File: src/rtl/moore_seq_detector_pkg.sv
// Shared types, reset defaults and width helper for the Moore sequence detector.
package moore_seq_pkg;

  typedef enum logic {
    NON_OVERLAP = 1'b0,
    OVERLAP     = 1'b1
  } mode_e;

  localparam int unsigned DEF_MAX_LEN = 8;
  localparam logic [7:0]  DEF_PATTERN = 8'b0000_1101;
  localparam int unsigned DEF_LEN     = 4;

  // Bits needed to hold the values 0..max_len inclusive.
  function automatic int unsigned len_width(input int unsigned max_len);
    int unsigned w;
    w = 0;
    for (int unsigned i = 0; i < 32; i++) begin
      if ((32'd1 << i) < (max_len + 32'd1)) w = i + 1;
    end
    return w;
  endfunction

endpackage

File: src/rtl/moore_seq_detector_if.sv
// Sample/config/status bundle between the detector and its driver.
interface moore_seq_detector_if
  import moore_seq_pkg::*;
#(
  parameter int unsigned MAX_LEN = DEF_MAX_LEN,
  parameter int unsigned CNT_W   = 8
);
  localparam int unsigned LEN_W = len_width(MAX_LEN);

  logic               x_valid;
  logic               x1;
  logic               mode_overlap;
  logic               cfg_load;
  logic [MAX_LEN-1:0] cfg_pattern;
  logic [LEN_W-1:0]   cfg_len;
  logic               cnt_clr;
  logic [LEN_W-1:0]   state_o;
  logic               z1;
  logic [CNT_W-1:0]   match_count;

  modport master (
    output x_valid, x1, mode_overlap, cfg_load, cfg_pattern, cfg_len, cnt_clr,
    input  state_o, z1, match_count
  );

  modport slave (
    input  x_valid, x1, mode_overlap, cfg_load, cfg_pattern, cfg_len, cnt_clr,
    output state_o, z1, match_count
  );
endinterface

File: src/rtl/moore_seq_next_state.sv
// Combinational next-state: longest history suffix that equals a pattern prefix.
module moore_seq_next_state
  import moore_seq_pkg::*;
#(
  parameter  int unsigned MAX_LEN = DEF_MAX_LEN,
  localparam int unsigned LEN_W   = len_width(MAX_LEN)
) (
  input  logic [MAX_LEN-1:0] hist_i,        // bit 0 = most recent sample
  input  logic [LEN_W-1:0]   fill_i,
  input  logic [MAX_LEN-1:0] pattern_i,     // bit 0 = first expected bit
  input  logic [LEN_W-1:0]   len_i,
  input  logic               x1_i,
  input  logic               mode_overlap_i,
  input  logic [LEN_W-1:0]   state_i,
  output logic [LEN_W-1:0]   state_o
);
  localparam logic [LEN_W-1:0] MAX_LEN_C = LEN_W'(MAX_LEN);

  logic [MAX_LEN-1:0] cand;
  logic [LEN_W-1:0]   avail;
  logic               restart;
  logic               ok;

  // Build the post-append history, then keep the largest k whose suffix matches.
  always_comb begin
    restart = (state_i == len_i) && (mode_e'(mode_overlap_i) == NON_OVERLAP);
    cand    = '0;
    avail   = '0;
    ok      = 1'b0;
    state_o = '0;
    if (restart) begin
      cand[0] = x1_i;
      avail   = LEN_W'(1);
    end else begin
      cand  = {hist_i[MAX_LEN-2:0], x1_i};
      avail = (fill_i == MAX_LEN_C) ? fill_i : fill_i + 1'b1;
    end
    for (int unsigned k = 1; k <= MAX_LEN; k++) begin
      ok = (LEN_W'(k) <= len_i) && (LEN_W'(k) <= avail);
      for (int unsigned j = 0; j < k; j++) begin
        if (cand[k-1-j] != pattern_i[j]) ok = 1'b0;
      end
      if (ok) state_o = LEN_W'(k);
    end
  end
endmodule

File: src/rtl/moore_seq_detector.sv
// Programmable-pattern Moore sequence detector with saturating match counter.
module moore_seq_detector
  import moore_seq_pkg::*;
#(
  parameter int unsigned        MAX_LEN     = DEF_MAX_LEN,
  parameter int unsigned        CNT_W       = 8,
  parameter logic [MAX_LEN-1:0] RST_PATTERN = MAX_LEN'(DEF_PATTERN),
  parameter int unsigned        RST_LEN     = DEF_LEN
) (
  input  logic                 clk,
  input  logic                 rst,
  moore_seq_detector_if.slave  bus
);
  localparam int unsigned      LEN_W     = len_width(MAX_LEN);
  localparam logic [LEN_W-1:0] MAX_LEN_C = LEN_W'(MAX_LEN);
  localparam logic [LEN_W-1:0] RST_LEN_C = LEN_W'(RST_LEN);

  logic [LEN_W-1:0]   state_q, state_d, next_state;
  logic [MAX_LEN-1:0] hist_q, hist_d;
  logic [LEN_W-1:0]   fill_q, fill_d;
  logic [MAX_LEN-1:0] pat_q, pat_d;
  logic [LEN_W-1:0]   len_q, len_d;
  logic [CNT_W-1:0]   cnt_q, cnt_d;
  logic               restart;

  moore_seq_next_state #(.MAX_LEN(MAX_LEN)) u_next (
    .hist_i         (hist_q),
    .fill_i         (fill_q),
    .pattern_i      (pat_q),
    .len_i          (len_q),
    .x1_i           (bus.x1),
    .mode_overlap_i (bus.mode_overlap),
    .state_i        (state_q),
    .state_o        (next_state)
  );

  // Config load, history shift, state advance and counter update.
  always_comb begin
    state_d = state_q;
    hist_d  = hist_q;
    fill_d  = fill_q;
    pat_d   = pat_q;
    len_d   = len_q;
    cnt_d   = cnt_q;
    restart = (state_q == len_q) && (mode_e'(bus.mode_overlap) == NON_OVERLAP);
    if (bus.cfg_load) begin
      pat_d   = bus.cfg_pattern;
      if (bus.cfg_len == '0)             len_d = LEN_W'(1);
      else if (bus.cfg_len > MAX_LEN_C)  len_d = MAX_LEN_C;
      else                               len_d = bus.cfg_len;
      state_d = '0;
      hist_d  = '0;
      fill_d  = '0;
    end else if (bus.x_valid) begin
      state_d = next_state;
      if (restart) begin
        hist_d    = '0;
        hist_d[0] = bus.x1;
        fill_d    = LEN_W'(1);
      end else begin
        hist_d = {hist_q[MAX_LEN-2:0], bus.x1};
        fill_d = (fill_q == MAX_LEN_C) ? fill_q : fill_q + 1'b1;
      end
      if ((next_state == len_q) && (cnt_q != '1)) cnt_d = cnt_q + 1'b1;
    end
    if (bus.cnt_clr) cnt_d = '0;
  end

  // State, history, config and counter registers.
  always_ff @(posedge clk or posedge rst) begin
    if (rst) begin
      state_q <= '0;
      hist_q  <= '0;
      fill_q  <= '0;
      pat_q   <= RST_PATTERN;
      len_q   <= RST_LEN_C;
      cnt_q   <= '0;
    end else begin
      state_q <= state_d;
      hist_q  <= hist_d;
      fill_q  <= fill_d;
      pat_q   <= pat_d;
      len_q   <= len_d;
      cnt_q   <= cnt_d;
    end
  end

  assign bus.state_o     = state_q;
  assign bus.z1          = (state_q == len_q);
  assign bus.match_count = cnt_q;
endmodule
File: src/flat_wrapper.sv
// flat-port wrapper written by rule: the top's interface ports become plain ports
module moore_seq_detector_flat import moore_seq_pkg::*;
#(
  parameter int unsigned        MAX_LEN     = DEF_MAX_LEN,
  parameter int unsigned        CNT_W       = 8,
  parameter logic [MAX_LEN-1:0] RST_PATTERN = MAX_LEN'(DEF_PATTERN),
  parameter int unsigned        RST_LEN     = DEF_LEN
)
  (clk, rst, bus_x_valid, bus_x1, bus_mode_overlap, bus_cfg_load, bus_cfg_pattern, bus_cfg_len, bus_cnt_clr, bus_state_o, bus_z1, bus_match_count);
  moore_seq_detector_if #(.MAX_LEN(MAX_LEN), .CNT_W(CNT_W)) bus_i ();
  input  logic clk;
  input  logic rst;
  input wire logic [$bits(bus_i.x_valid)-1:0] bus_x_valid;
  input wire logic [$bits(bus_i.x1)-1:0] bus_x1;
  input wire logic [$bits(bus_i.mode_overlap)-1:0] bus_mode_overlap;
  input wire logic [$bits(bus_i.cfg_load)-1:0] bus_cfg_load;
  input wire logic [$bits(bus_i.cfg_pattern)-1:0] bus_cfg_pattern;
  input wire logic [$bits(bus_i.cfg_len)-1:0] bus_cfg_len;
  input wire logic [$bits(bus_i.cnt_clr)-1:0] bus_cnt_clr;
  output wire logic [$bits(bus_i.state_o)-1:0] bus_state_o;
  output wire logic [$bits(bus_i.z1)-1:0] bus_z1;
  output wire logic [$bits(bus_i.match_count)-1:0] bus_match_count;
  assign bus_i.x_valid = bus_x_valid;
  assign bus_i.x1 = bus_x1;
  assign bus_i.mode_overlap = bus_mode_overlap;
  assign bus_i.cfg_load = bus_cfg_load;
  assign bus_i.cfg_pattern = bus_cfg_pattern;
  assign bus_i.cfg_len = bus_cfg_len;
  assign bus_i.cnt_clr = bus_cnt_clr;
  assign bus_state_o = bus_i.state_o;
  assign bus_z1 = bus_i.z1;
  assign bus_match_count = bus_i.match_count;
  moore_seq_detector #(.MAX_LEN(MAX_LEN), .CNT_W(CNT_W), .RST_PATTERN(RST_PATTERN), .RST_LEN(RST_LEN)) u_core (.clk(clk), .rst(rst), .bus(bus_i));
endmodule
File: config.mk
export PLATFORM = asap7
export DESIGN_NAME = moore_seq_detector_flat
export DESIGN_NICKNAME = d
export VERILOG_FILES = /design/src/rtl/moore_seq_detector_pkg.sv /design/src/rtl/moore_seq_detector_if.sv /design/src/rtl/moore_seq_next_state.sv /design/src/rtl/moore_seq_detector.sv /design/src/flat_wrapper.sv
export SDC_FILE = /design/constraint.sdc
export NUM_CORES = 1
export LEC_CHECK = 0
export ABC_AREA = 1
export BUFFER_PORTS_ARGS = -buffer_cell BUFx4_ASAP7_75t_R
export CAP_MARGIN = 25
export CORE_ASPECT_RATIO = 1.4
export CORE_UTILIZATION = 54
export CORNER = TC
export CTS_CLUSTER_SIZE = 20
export DETAILED_ROUTE_END_ITERATION = 8
export GPL_ROUTABILITY_DRIVEN = 0
export PLACE_DENSITY_LB_ADDON = 0.25
export SYNTH_ARGS = -nofsm -noshare
export SYNTH_HDL_FRONTEND = slang
export SYNTH_SLANG_ARGS = --single-unit
File: constraint.sdc
# times in ps, capacitances in fF
create_clock -name clk -period 540 [get_ports clk]
set_input_delay 54 -clock clk [delete_from_list [all_inputs] [get_ports clk]]
set_output_delay 54 -clock clk [all_outputs]
set_load 1 [all_outputs]
## Yosys cells after proc, flatten, opt, wreduce, memory -nomap -nowiden

Index checks and enable logic that the tools add are counted.

- Bits in registers: 35
- Latch bits: 0
- Memory bits (writable): 0
- ROM bits: 0
- Input bits: 19
- Output and inout bits: 13
- Memories: 0

- Add/subtract/negate cells: 2
- $mul: 0
- Divide/modulo/power cells: 0
- $lt $le $gt $ge: 17
- Eq/ne operators: 41
- Shift operators: 0
- Muxes and demuxes: 60
- Bitwise operators: 1
- Reduce and logical (&&, ||, !) cells: 15

Operators with widths:

| cell | number |
|---|---|
| two-way mux 4 bit | 15 |
| two-way mux 1 bit | 37 |
| != test 1 bit | 36 |
| <= comparator 3 x 4 -> 1 bit (first input constant) | 8 |
| two-way mux 8 bit | 4 |
| two-way mux 7 bit | 4 |
| <= comparator 2 x 4 -> 1 bit (first input constant) | 4 |
| logical AND 1 bit | 10 |
| adder 8 x 1 -> 8 bit (second input constant) | 1 |
| equality test 4 bit | 2 |
| <= comparator 1 x 4 -> 1 bit (first input constant) | 2 |
| <= comparator 4 bit (first input constant) | 2 |
| != test 8 bit (second input constant) | 1 |
| nonzero test 2 bit | 3 |
| adder 4 x 1 -> 4 bit (second input constant) | 1 |
| equality test 4 bit (second input constant) | 1 |
| greater-than comparator 4 bit (second input constant) | 1 |
| zero test 4 bit | 1 |
| AND reduction 3 bit | 1 |
| != test 2 x 1 -> 1 bit (second input constant) | 1 |
| inverter 1 bit | 1 |

## Longest topological paths before layout

Gate-level depths: netlist of run 1.

- Depth after elaboration: 20
- Mapped depth: 17

## Cells and area by module

From an unflattened synthesis of run 1, not the netlist that was laid out.

- Cells, all modules: 383
- Area total of the unflattened synthesis: 48.566 um^2

By module, submodules not included:

| module | instances | cells each | area an instance (um^2) | sequential area each (um^2) |
|---|---|---|---|---|
| moore_seq_detector | 1 | 213 | 30.020 | 13.647 |
| moore_seq_next_state | 1 | 170 | 18.546 | 0.000 |

## Worst setup path before layout of run 1

No wires, ideal clock.

- Kind: register to register
- Start point: reg u_core.len_q[2]
- End point: reg u_core.cnt_q[1], in the netlist u_core.bus.match_count[1]
- Arrival: 435.1 ps
- Required time: 516.6 ps
- Slack: 81.5 ps
- Stages on the path, launching flop included: 15
- Clock period less this slack: 458.5 ps
- Cells stage by stage: DFFASRHQNx1 > BUFx4f > XOR2x2 > NOR2x2 > NAND2x2 > OAI21x1 > XOR2x2 > NOR3x1 > NAND3x2 > AND2x4 > AOI21x1 > XOR2x1 > AOI21x1 > NAND2x1 > NAND2x1

- Cells in the longest elaborated chain, start to end: 18
- Elaborated cells on any way between the ends: 104
- Classes of those cells: order compare (16); eq/ne (30); mux (46); reduce/logical (12)

RTL lines:

| element | line | text |
|---|---|---|
| from (decl) | moore_seq_detector.sv:22 | `logic [LEN_W-1:0] len_q, len_d;` |
| from (signal assigned) | moore_seq_detector.sv:83 | `len_q <= len_d;` |
| equality test 4 bit | moore_seq_next_state.sv:26 | `restart = (state_i == len_i) && (mode_e'(mode_overlap_i) == NON_OVERLAP);` |
| logical AND 1 bit | moore_seq_next_state.sv:26 |  |
| two-way mux 4 bit | -- |  |
| <= comparator 1 x 4 -> 1 bit, or another cell as far along | moore_seq_next_state.sv:39 | `ok = (LEN_W'(k) <= len_i) && (LEN_W'(k) <= avail);` |
| logical AND 1 bit | moore_seq_next_state.sv:39 |  |
| two-way mux 1 bit | moore_seq_next_state.sv:41 | `if (cand[k-1-j] != pattern_i[j]) ok = 1'b0;` |
| two-way mux 1 bit, on equally long branches | moore_seq_next_state.sv:43, moore_seq_next_state.sv:41 |  |
| two-way mux 4 bit / two-way mux 1 bit (equally long branches) (6 in series) | moore_seq_next_state.sv:43, moore_seq_next_state.sv:41 |  |
| two-way mux 4 bit | moore_seq_next_state.sv:43 | `if (ok) state_o = LEN_W'(k);` |
| equality test 4 bit (*) | moore_seq_detector.sv:64 | `if ((next_state == len_q) && (cnt_q != '1)) cnt_d = cnt_q + 1'b1;` |
| logical AND 1 bit (*) | moore_seq_detector.sv:64 |  |
| nonzero test 2 bit (no source line) (*) | -- |  |
| AND reduction 3 bit (no source line) (*) | -- |  |
| to (signal assigned) | moore_seq_detector.sv:84 | `cnt_q <= cnt_d;` |
| to (decl) | moore_seq_detector.sv:23 | `logic [CNT_W-1:0] cnt_q, cnt_d;` |

Mark *: on every way between the ends. The rest lies on a longest branch, timed or not.
A chain may end at the register's enable or synchronous reset.

## Worst setup path in the final report of run 1

- Start point: reg u_core.state_q[2], in the netlist u_core.bus.state_o[2]
- End point: reg u_core.cnt_q[3], in the netlist u_core.bus.match_count[3]

- Cells in the longest elaborated chain, start to end: 18
- Elaborated cells on any way between the ends: 96
- Classes of those cells: order compare (8); eq/ne (30); mux (46); reduce/logical (12)

RTL lines:

| element | line | text |
|---|---|---|
| from (decl) | moore_seq_detector.sv:18 | `logic [LEN_W-1:0] state_q, state_d, next_state;` |
| from (signal assigned) | moore_seq_detector.sv:79 | `state_q <= state_d;` |
| equality test 4 bit (*) | moore_seq_next_state.sv:26 |  |
| logical AND 1 bit (*) | moore_seq_next_state.sv:26 |  |
| two-way mux 4 bit | -- |  |
| <= comparator 1 x 4 -> 1 bit, or another cell as far along | moore_seq_next_state.sv:39 |  |
| logical AND 1 bit | moore_seq_next_state.sv:39 |  |
| two-way mux 1 bit | moore_seq_next_state.sv:41 |  |
| two-way mux 1 bit, on equally long branches | moore_seq_next_state.sv:43, moore_seq_next_state.sv:41 |  |
| two-way mux 4 bit / two-way mux 1 bit (equally long branches) (6 in series) | moore_seq_next_state.sv:43, moore_seq_next_state.sv:41 |  |
| two-way mux 4 bit (*) | moore_seq_next_state.sv:43 |  |
| equality test 4 bit (*) | moore_seq_detector.sv:64 |  |
| logical AND 1 bit (*) | moore_seq_detector.sv:64 |  |
| nonzero test 2 bit (no source line) (*) | -- |  |
| AND reduction 3 bit (no source line) (*) | -- |  |

Marked as above.

==> results of run 1 <==
worst paths after layout:
| check | startpoint | to | slack, ps | depth (start not counted) |
|---|---|---|---|---|
| min in group asynchronous | rst | u_core.bus.match_count[4]$_DFFE_PP0P_ | 43 | 2 |
| max reg2reg | u_core.bus.state_o[2]$_DFFE_PP0P_ | u_core.bus.match_count[3]$_DFFE_PP0P_ | 55 | 15 |
| min | bus_cfg_pattern[1] | u_core.pat_q[1]$_DFFE_PP0P_ | 23 | 2 |
| min reg2reg | u_core.hist_q[6]$_DFFE_PP0P_ | u_core.hist_q[6]$_DFFE_PP0P_ | 69 | 2 |
| max in group asynchronous | rst | u_core.bus.match_count[7]$_DFFE_PP0P_ | 398 | 3 |
| max | u_core.bus.state_o[2]$_DFFE_PP0P_ | u_core.bus.match_count[3]$_DFFE_PP0P_ | 55 | 15 |
synthesized netlist by cell type, drive strengths merged (2+ instances only):
library cell  count
XNOR2             8
AND3             11
NAND3             7
AND2             11
OA21              7
AO21             13
AO22              9
XOR2             25
NAND2            53
INV              52
AOI21            27
DFFASRHQN        35
BUF              15
OR3               4
NOR3              3
OAI22             2
OAI21            28
AO32              9
NOR2             58
cells by family after synthesis:
family	after synthesis
flip-flops	35
AO/OA/AOI/OAI	96
AND/OR/NAND/NOR	148
buffers and inverters	67
other	1
XOR/XNOR	33
state kept, by name, summed over array words and instances (netlist names):
name	cells
u_core.bus.match_count	8
u_core.pat_q	8
u_core.hist_q	7
u_core.bus.state_o	4
u_core.fill_q	4
u_core.len_q	4
layout make-up:
cell class / instances / area [um2] / share of cell area [%]
clock inverters: 1 / 0.0875 / 0.160
repair buffers: 38 / 3.78 / 6.90
well taps: 80 / 2.33 / 4.26
inverters: 52 / 2.29 / 4.18
multi-input cells: 277 / 30.6 / 56.0
tie cells: 35 / 1.53 / 2.80
clock buffers: 7 / 0.787 / 1.44
flip-flops and latches: 35 / 13.3 / 24.2
where the power goes:
group	leakage, nW	switching [mW]	internal (mW)
Combinational	32.8	0.0459	0.0338
Sequential	5.34	0.00548	0.0529
Clock	1.07	0.0264	0.0271
Total	39.3	0.0778	0.114
routing by layer:
layer	wire length (um)	up-vias	part of all wire [%]
M5	43	0	4.6
M6	0	0	0
M2	303	1804	33
M1	-	1307	-
M7	0	-	0
M4	69	36	7.4
M3	514	165	55
through the flow:
step	util (%)	instances	setup WS, ps	cell area, um2
2_1_floorplan	-	414	81.5	49.1
3_3_place_gp	63.2	517	45.9	53.8
3_5_place_dp	63.2	517	43.6	53.8
4_1_cts	64.3	525	56.7	54.7
5_1_grt	64.3	525	34.9	54.7
6_report	64.3	525	55.3	54.7
critical path: cells and delay by family (launching register included):
kind	cells	cell delay [ps]
flops	1	71
compound gates	4	128
simple gates	8	147
xor+xnor	3	115
==> run summary, run 1 <==
status: complete, no violations
final hold vios: 0
Primary FF master, synth: DFFASRHQNx1
Worst setup EP type: flop
sequential area share after synthesis: 27.8%
final setup violation count: 0
post-CTS setup buffers: 0
Worst Path Required: 578 ps
Startpoint Class: flop
#FFs+latches synth: 35
Total Power: 0.192 mW
delay of the slowest critical-path stage: 71 ps
M4 GRT Util: 2.06%
Antenna Diode Count: 0
GR Layer Usage M3: 20.2%
fin nets: 463
Worst EP arrival: 523 ps
DIE HEIGHT: 13.1 um
synth top area cells: DFFASRHQNx1, NOR2x1, NAND2x1
CTS buffer count: 5
total die area: 130 um2
Post-Route WL: 931 um
CTS tree: built
final antenna-violating net count: 0
share of the synthesized area in the top cell type: 27.8%
Tot GR Track Use: 9.24%
fraction of layout cells with a size suffix above 1: 23.1%
hpwl dp: 781 um
largest net degree at the start of global routing: 20
leading area contributor after synthesis: DFFASRHQNx1
clk slew on worst S/H paths: 22 ps
hold buffers post-CTS: 0
Initial Util: 56.0%
First DRT Iteration DRCs: 68
Synth Area per Inst: 0.125 um2
H-tree lvl count: 2
PostCTS Resize Cnt: 0
CP Cell Sequence: XOR2x2 -> NOR2x2 -> NAND2x2 -> OAI21x1 -> XOR2x1 -> NOR2x1 -> NAND2x1 -> OAI21x1 -> NOR2x2 -> NAND2x1 -> AOI21x1 -> XOR2x1 -> AOI21x1 -> NAND2x1 -> NAND2x1
vias in the first global route: 3,235
synthesized cell area: 47.6 um2
clk root buf: BUFx4
post-synthesis simple-gate area fraction: 30.1%
Leak: 39.3 nW
gr busiest metal: M3
area delta synth->final: 14.8%
combinational family with the most area after synthesis: simple AND/OR/NAND/NOR gates
Ports: 32
unrepaired setup endpoints after global routing: false
period utilization: 89.8%
worst-path fanout max: 8
clk sinks: 35
Pins Over Slew Limit: 0
Crit Path Category: reg2reg
maximum VDD drop: 1410 uV
YS warnings: 1
WHS: 23.2 ps
M2 Track Usage GR: 18.9%
Post-synth ARST share: 100%
WL per Instance: 1.77 um
vias per std cell: 6.31
global-route wire length before repair: 1.55 mm
Worst-Margin Slew: 179 ps
Max Root-Sink Buffers: 2
PwrDens: 3500 nW/um2
worst skew pair latency: 56 ps
Peak Freq: 2060 MHz
Adder-Cell Fraction of Synth Area: 0%
commonest non-fill, non-tap cells in the layout: NOR2x1, NAND2x1, INVx1, BUFx4
complex-gate fraction of the synthesized area: 22.9%
1st-pass router iterations: 3
clk_skew: 4.09 ps
relative slew slack: 44.0%
gr ovfl total: 0
# rows: 40
min Tclk post-route: 485 ps
Setup TNS: 0 ps
FILL cells: 481
max_cap viols: 0
Gate Count Post-Synth: 380
vias: 3,312
Hold WC Path Type: in2reg
distinct cell type count after synthesis: 30
DRC viols: 0
XOR/XNOR Fraction of Synth Area: 11.3%
DIE WIDTH: 9.94 um
core area: 85.1 um2
most common cell after layout, fill and taps aside: NOR2x1
Port Buf Inserts: 31
crit-path most repeated cell: NAND2x1
Crit-path slowest cell: DFFASRHQNx1
Note: power is estimated with default switching activity, not from simulation.
==> inputs of run 2 (changes only) <==
--- a/config.mk
+++ b/config.mk
@@ -6,13 +6,13 @@
 export NUM_CORES = 1
 export LEC_CHECK = 0
 export ABC_AREA = 1
-export BUFFER_PORTS_ARGS = -buffer_cell BUFx4_ASAP7_75t_R
 export CAP_MARGIN = 25
 export CORE_ASPECT_RATIO = 1.4
 export CORE_UTILIZATION = 54
 export CORNER = TC
 export CTS_CLUSTER_SIZE = 20
 export DETAILED_ROUTE_END_ITERATION = 8
+export DONT_BUFFER_PORTS = 1
 export GPL_ROUTABILITY_DRIVEN = 0
 export PLACE_DENSITY_LB_ADDON = 0.25
 export SYNTH_ARGS = -nofsm -noshare
==> run 2 against run 1 <==
Against the previous run:
- non-clock buffer count is 19 lower
- clock skew decreased by 0.93 ps
- worst hold slack got worse by 20 ps
- core utilization down 2.7 points
- final cell count down 3.6%
- count of clock-buffer cells in the layout up 1
- largest cell class unchanged
==> run summary, run 2 (synthesis gave the netlist of run 1 again) <==
status: complete, no violations
commonest non-fill, non-tap cells in the layout: NOR2x1, NAND2x1, INVx1, DFFASRHQNx1, TIEHIx1
Worst Path Required: 578 ps
Crit-path slowest cell: DFFASRHQNx1
CTS buffer count: 5
clk slew on worst S/H paths: 22 ps
maximum VDD drop: 1050 uV
Crit path max-delay family: simple AND/OR/NAND/NOR gates
Leak: 35.1 nW
power share of the clock group: 29.0%
Crit Path Category: reg2reg
H-tree lvl count: 2
M2 WL: 298 um
Worst setup startpoint: u_core.bus.state_o[2]$_DFFE_PP0P_
period utilization: 89.9%
min Tclk post-route: 486 ps
Worst Setup Slack, final: 54.4 ps
clk sinks: 35
clk root buf: BUFx4
final setup violation count: 0
# rows: 40
final antenna-violating net count: 0
fin nets: 444
fraction of layout cells with a size suffix above 1: 19.7%
global-route wire length before repair: 1.47 mm
WL per Instance: 1.86 um
Core Util, Final: 61.6%
total die area: 130 um2
Worst EP arrival: 524 ps
routed wl M4: 62 um
Setup TNS: 0 ps
Max Root-Sink Buffers: 2
Worst path depth: 15
Combinational Power Share: 39.7%
M3 routed WL: 536 um
Multi-input gate area: 30.6 um2
R2R setup slack: 54 ps
delay of the slowest critical-path stage: 73 ps
most common cell after layout, fill and taps aside: NOR2x1
Ports: 32
Net Sw Frac: 40.2%
final hold vios: 0
Worst-Margin Slew: 178 ps
DIE WIDTH: 9.94 um
Worst Reg2Reg Path Length in Cells: 15
vias: 3,208
Port Buf Inserts: 0
relative slew slack: 44.4%
First DRT Iteration DRCs: 25
Critical Path End: u_core.bus.match_count[5]$_DFFE_PP0P_
CP Cell Sequence: XOR2x2 -> NOR2x2 -> NAND2x2 -> OAI21x1 -> XOR2x1 -> NOR2x1 -> NAND2x1 -> OAI21x1 -> NOR2x2 -> NAND2x1 -> AOI21x1 -> XOR2x1 -> AOI21x1 -> NAND2x1 -> NAND2x1
gr ovfl total: 0
worst-path fanout max: 8
Crit path buffers/inverters: 0
reg2reg start: u_core.bus.state_o[2]$_DFFE_PP0P_
Place WS: 58.2 ps
FILL cells: 484
max_cap viols: 0
crit-path most repeated cell: NAND2x1
Internal: 0.112 mW
PwrDens: 3570 nW/um2
CTS tree: built
Peak Freq: 2060 MHz
vias per std cell: 6.34
area delta synth->final: 10.0%
DIE HEIGHT: 13.1 um
Initial Util: 56.0%
1st-pass router iterations: 3
Total Power: 0.187 mW
unrepaired setup endpoints after global routing: false
vias in the first global route: 3,122
sequential power share: 31.3%
register area: 13.3 um2
hpwl dp: 773 um
Post-Route WL: 941 um
sw power: 0.0751 mW
Antenna Diode Count: 0
PostCTS Resize Cnt: 0
Startpoint Class: flop
Pins Over Slew Limit: 0
end of the worst register-to-register path: u_core.bus.match_count[5]$_DFFE_PP0P_
largest net degree at the start of global routing: 22
core area: 85.1 um2
clk_skew: 3.16 ps
DRC viols: 0
worst skew pair latency: 56 ps
Hold WC Path Type: in2reg
Tot GR Track Use: 8.89%
WHS: 3.51 ps
Worst setup EP type: flop
run 2: changes by cell type in the layout (fill, tap and decap cells not counted):
cell,change
INVx4,-1
BUFx3,+1
BUFx4,-31
BUFx2,+12
run 2: layer usage:
metal  vias up  share of wire [%]  global-route usage (%)
M6           0                  0                       0
M2        1752                 32                    15.7
M5           0                4.6                    3.41
M7           -                  0                       0
M4          36                6.6                    2.19
M1        1267                  -                       -
M3         153                 57                    21.3
run 2: repair_timing:
item / 4_1_cts / 5_1_grt
setup buffers: 0 / 0
endpoints found under the hold margin: 10 / 1
hold buffers: 10 / 1
run 2: per-stage QoR:
stage,std cells,cell area [um2]
2_1_floorplan,414,49.1
3_3_place_gp,487,50.8
3_5_place_dp,487,50.8
4_1_cts,505,52.4
5_1_grt,506,52.4
6_report,506,52.4
run 2: how the worst min path moves through the flow:
stage                         from                           end  slack, ps  cells past startpoint
global route          bus_cfg_load   u_core.pat_q[1]$_DFFE_PP0P_          2                      1
detailed placement  bus_cfg_len[1]   u_core.len_q[1]$_DFFE_PP0P_         61                      1
CTS                         bus_x1  u_core.hist_q[0]$_DFFE_PP0P_        0.7                      1
floorplan           bus_cfg_len[1]   u_core.len_q[1]$_DFFE_PP0P_         61                      1
global placement    bus_cfg_len[1]   u_core.len_q[1]$_DFFE_PP0P_         61                      1
finish                bus_cfg_load   u_core.pat_q[1]$_DFFE_PP0P_          4                      1
run 2: cell type report:
| cell class | instances | area share (%) |
|---|---|---|
| multi-input combinational | 277 | 58.5 |
| sequential | 35 | 25.3 |
| tap | 80 | 4.45 |
| inverter | 52 | 4.37 |
| tie | 35 | 2.92 |
| timing repair buffer | 19 | 2.86 |
| clock buffer | 8 | 1.64 |
run 2: power by group through the flow:
stage | Clock, mW | Combinational [mW] | Sequential [mW]
6_report | 0.0542 | 0.0742 | 0.0585
2_1_floorplan | 0 | 0.0707 | 0.0575
3_5_place_dp | 0 | 0.0725 | 0.0601
4_1_cts | 0.0547 | 0.0740 | 0.0586
5_1_grt | 0.0566 | 0.0773 | 0.0589
3_3_place_gp | 0 | 0.0721 | 0.0599
==> inputs of run 3 (changes only) <==
--- a/config.mk
+++ b/config.mk
@@ -17,4 +17,6 @@
 export PLACE_DENSITY_LB_ADDON = 0.25
 export SYNTH_ARGS = -nofsm -noshare
 export SYNTH_HDL_FRONTEND = slang
+export SYNTH_HIERARCHICAL = 1
+export SYNTH_MINIMUM_KEEP_SIZE = 0
 export SYNTH_SLANG_ARGS = --single-unit
==> run 3 against run 2 <==
Against the previous run:
- synthesized cell count unchanged
- first-iteration DRC count up 80%
- count of clock-buffer cells in the layout unchanged
- fmax down 6.1%
- wire length down 7.2%
- global-route usage down 0.36 points
- core utilization down 0.43 points
- via count down 1.6%
- final cell count up 2.0%
==> run summary, run 3 <==
Ports: 32
min Tclk post-route: 517 ps
most common cell after layout, fill and taps aside: INVx1
Max Root-Sink Buffers: 2
Peak Freq: 1930 MHz
clk_skew: 3.08 ps
period utilization: 95.8%
Post-Place Cells: 497
DIE HEIGHT: 13.2 um
Worst setup EP type: flop
Total Power: 0.209 mW
area post-placement: 52.0 um2
final antenna-violating net count: 0
Gate Count Post-Synth: 380
Post-Route WL: 873 um
core area: 87.9 um2
Worst EP arrival: 554 ps
gr ovfl total: 0
final setup violation count: 0
vias: 3,156
Non-Filler Instances: 516
hpwl dp: 749 um
status: complete, no violations
Tot GR Track Use: 8.53%
CTS tree: built
clk sinks: 35
PwrDens: 3890 nW/um2
DRC viols: 0
CP Cell Sequence: INVx1 -> XNOR2x2 -> NAND3x2 -> OAI21x1 -> OR2x2 -> OA211x2 -> NAND2x2 -> NOR2x2 -> AOI21x1 -> XOR2x2 -> NAND3x1 -> NOR2x1 -> OAI21x1 -> NAND2x1 -> OAI21x1
Hold WC Path Type: in2reg
commonest non-fill, non-tap cells in the layout: INVx1, NAND2x1, NOR2x1, DFFASRHQNx1, TIEHIx1
First DRT Iteration DRCs: 45
CTS buffer count: 5
PostCTS Resize Cnt: 0
maximum VDD drop: 1370 uV
fraction of layout cells with a size suffix above 1: 25.6%
YS warnings: 34
Crit-path slowest cell: DFFASRHQNx1
Initial Util: 54.6%
fin area: 53.7 um2
area delta synth->final: 11.9%
largest net degree at the start of global routing: 22
clk root buf: BUFx4
WL per Instance: 1.69 um
Synth Area per Inst: 0.126 um2
total die area: 131 um2
Crit Path Category: reg2reg
# rows: 41
Antenna Diode Count: 0
Pins Over Slew Limit: 0
FILL cells: 500
Setup TNS: 0 ps
Worst Path Required: 576 ps
worst skew pair latency: 55 ps
Port Buf Inserts: 0
global-route wire length before repair: 1.43 mm
final hold vios: 0
delay of the slowest critical-path stage: 74 ps
relative slew slack: 44.6%
H-tree lvl count: 2
synthesized cell area: 48.0 um2
Crit path buffers/inverters: 1
clk slew on worst S/H paths: 21 ps
Worst-Margin Slew: 177 ps
worst-path fanout max: 8
max_cap viols: 0
fin nets: 452
vias per std cell: 6.12
unrepaired setup endpoints after global routing: false
Crit path max-delay family: simple AND/OR/NAND/NOR gates
1st-pass router iterations: 4
Startpoint Class: flop
crit-path most repeated cell: OAI21x1
vias in the first global route: 3,083
DIE WIDTH: 9.97 um
Leak: 36.3 nW
==> run 3: cell types whose count changed in the layout (fill, tap and decap cells not counted), moves of 5 or more <==
cell / previous run / this run
AO32x1: 9 / 0
OAI21x1: 28 / 18
AO21x1: 13 / 18
INVx1: 51 / 68
NAND2x1: 52 / 46
AND3x1: 11 / 2
INVx2: 1 / 6
NAND2x2: 1 / 6
NOR2x1: 53 / 43
XOR2x2: 20 / 33
OAI22x1: 2 / 10
AOI21x1: 27 / 20
==> run 3: power by group <==
group | total, mW | switching (mW) | internal (mW)
logic | 0.0936 | 0.0544 | 0.0392
registers | 0.0598 | 0.00407 | 0.0557
clock network | 0.0558 | 0.0249 | 0.0308
total | 0.209 | 0.0834 | 0.126
==> run 3: path summary, 6_finish.rpt <==
path | depth (start not counted) | slack (ps) | to | startpoint
max in group asynchronous | 2 | 398 | u_core/len_q[2]$_DFFE_PP1P_ | rst
max | 15 | 23 | u_core/bus.match_count[6]$_DFFE_PP0P_ | u_core/bus.state_o[2]$_DFFE_PP0P_
max reg2reg | 15 | 23 | u_core/bus.match_count[6]$_DFFE_PP0P_ | u_core/bus.state_o[2]$_DFFE_PP0P_
min reg2reg | 1 | 56 | u_core/hist_q[1]$_DFFE_PP0P_ | u_core/hist_q[0]$_DFFE_PP0P_
min | 1 | 3 | u_core/hist_q[0]$_DFFE_PP0P_ | bus_x1
min in group asynchronous | 1 | 19 | u_core/pat_q[6]$_DFFE_PP0P_ | rst
==> run 3: per-stage QoR <==
stage               utilization, %  hold slack (ps)  setup slack, ps
finish                        61.1             3.40             22.7
global route                  61.1            0.446             5.64
CTS                           61.1             2.04             24.3
detailed placement            59.2             52.1             22.3
global placement              59.2             52.4             27.2
floorplan                        -             54.3             49.6
==> run 3: what timing repair did <==
action,CTS,global route
hold buffers,11,0
hold endpoints to repair,11,0
setup buffers,0,0
==> run 3: area by class of cell <==
| class | count | area (um2) | share of cell area (%) |
|---|---|---|---|
| clock buffers | 8 | 0.933 | 1.74 |
| inverters | 75 | 3.44 | 6.40 |
| multi-input cells | 261 | 30.6 | 56.9 |
| flip-flops and latches | 35 | 13.3 | 24.7 |
| well taps | 82 | 2.39 | 4.45 |
| tie cells | 35 | 1.53 | 2.85 |
| repair buffers | 20 | 1.59 | 2.96 |
==> run 3: metal layers <==
| metal | GRT usage, % | wire, um |
|---|---|---|
| M2 | 15.6 | 282 |
| M7 | 0 | 0 |
| M4 | 2.19 | 52 |
| M5 | 2.96 | 33 |
| M3 | 20.2 | 505 |
| M6 | 0 | 0 |
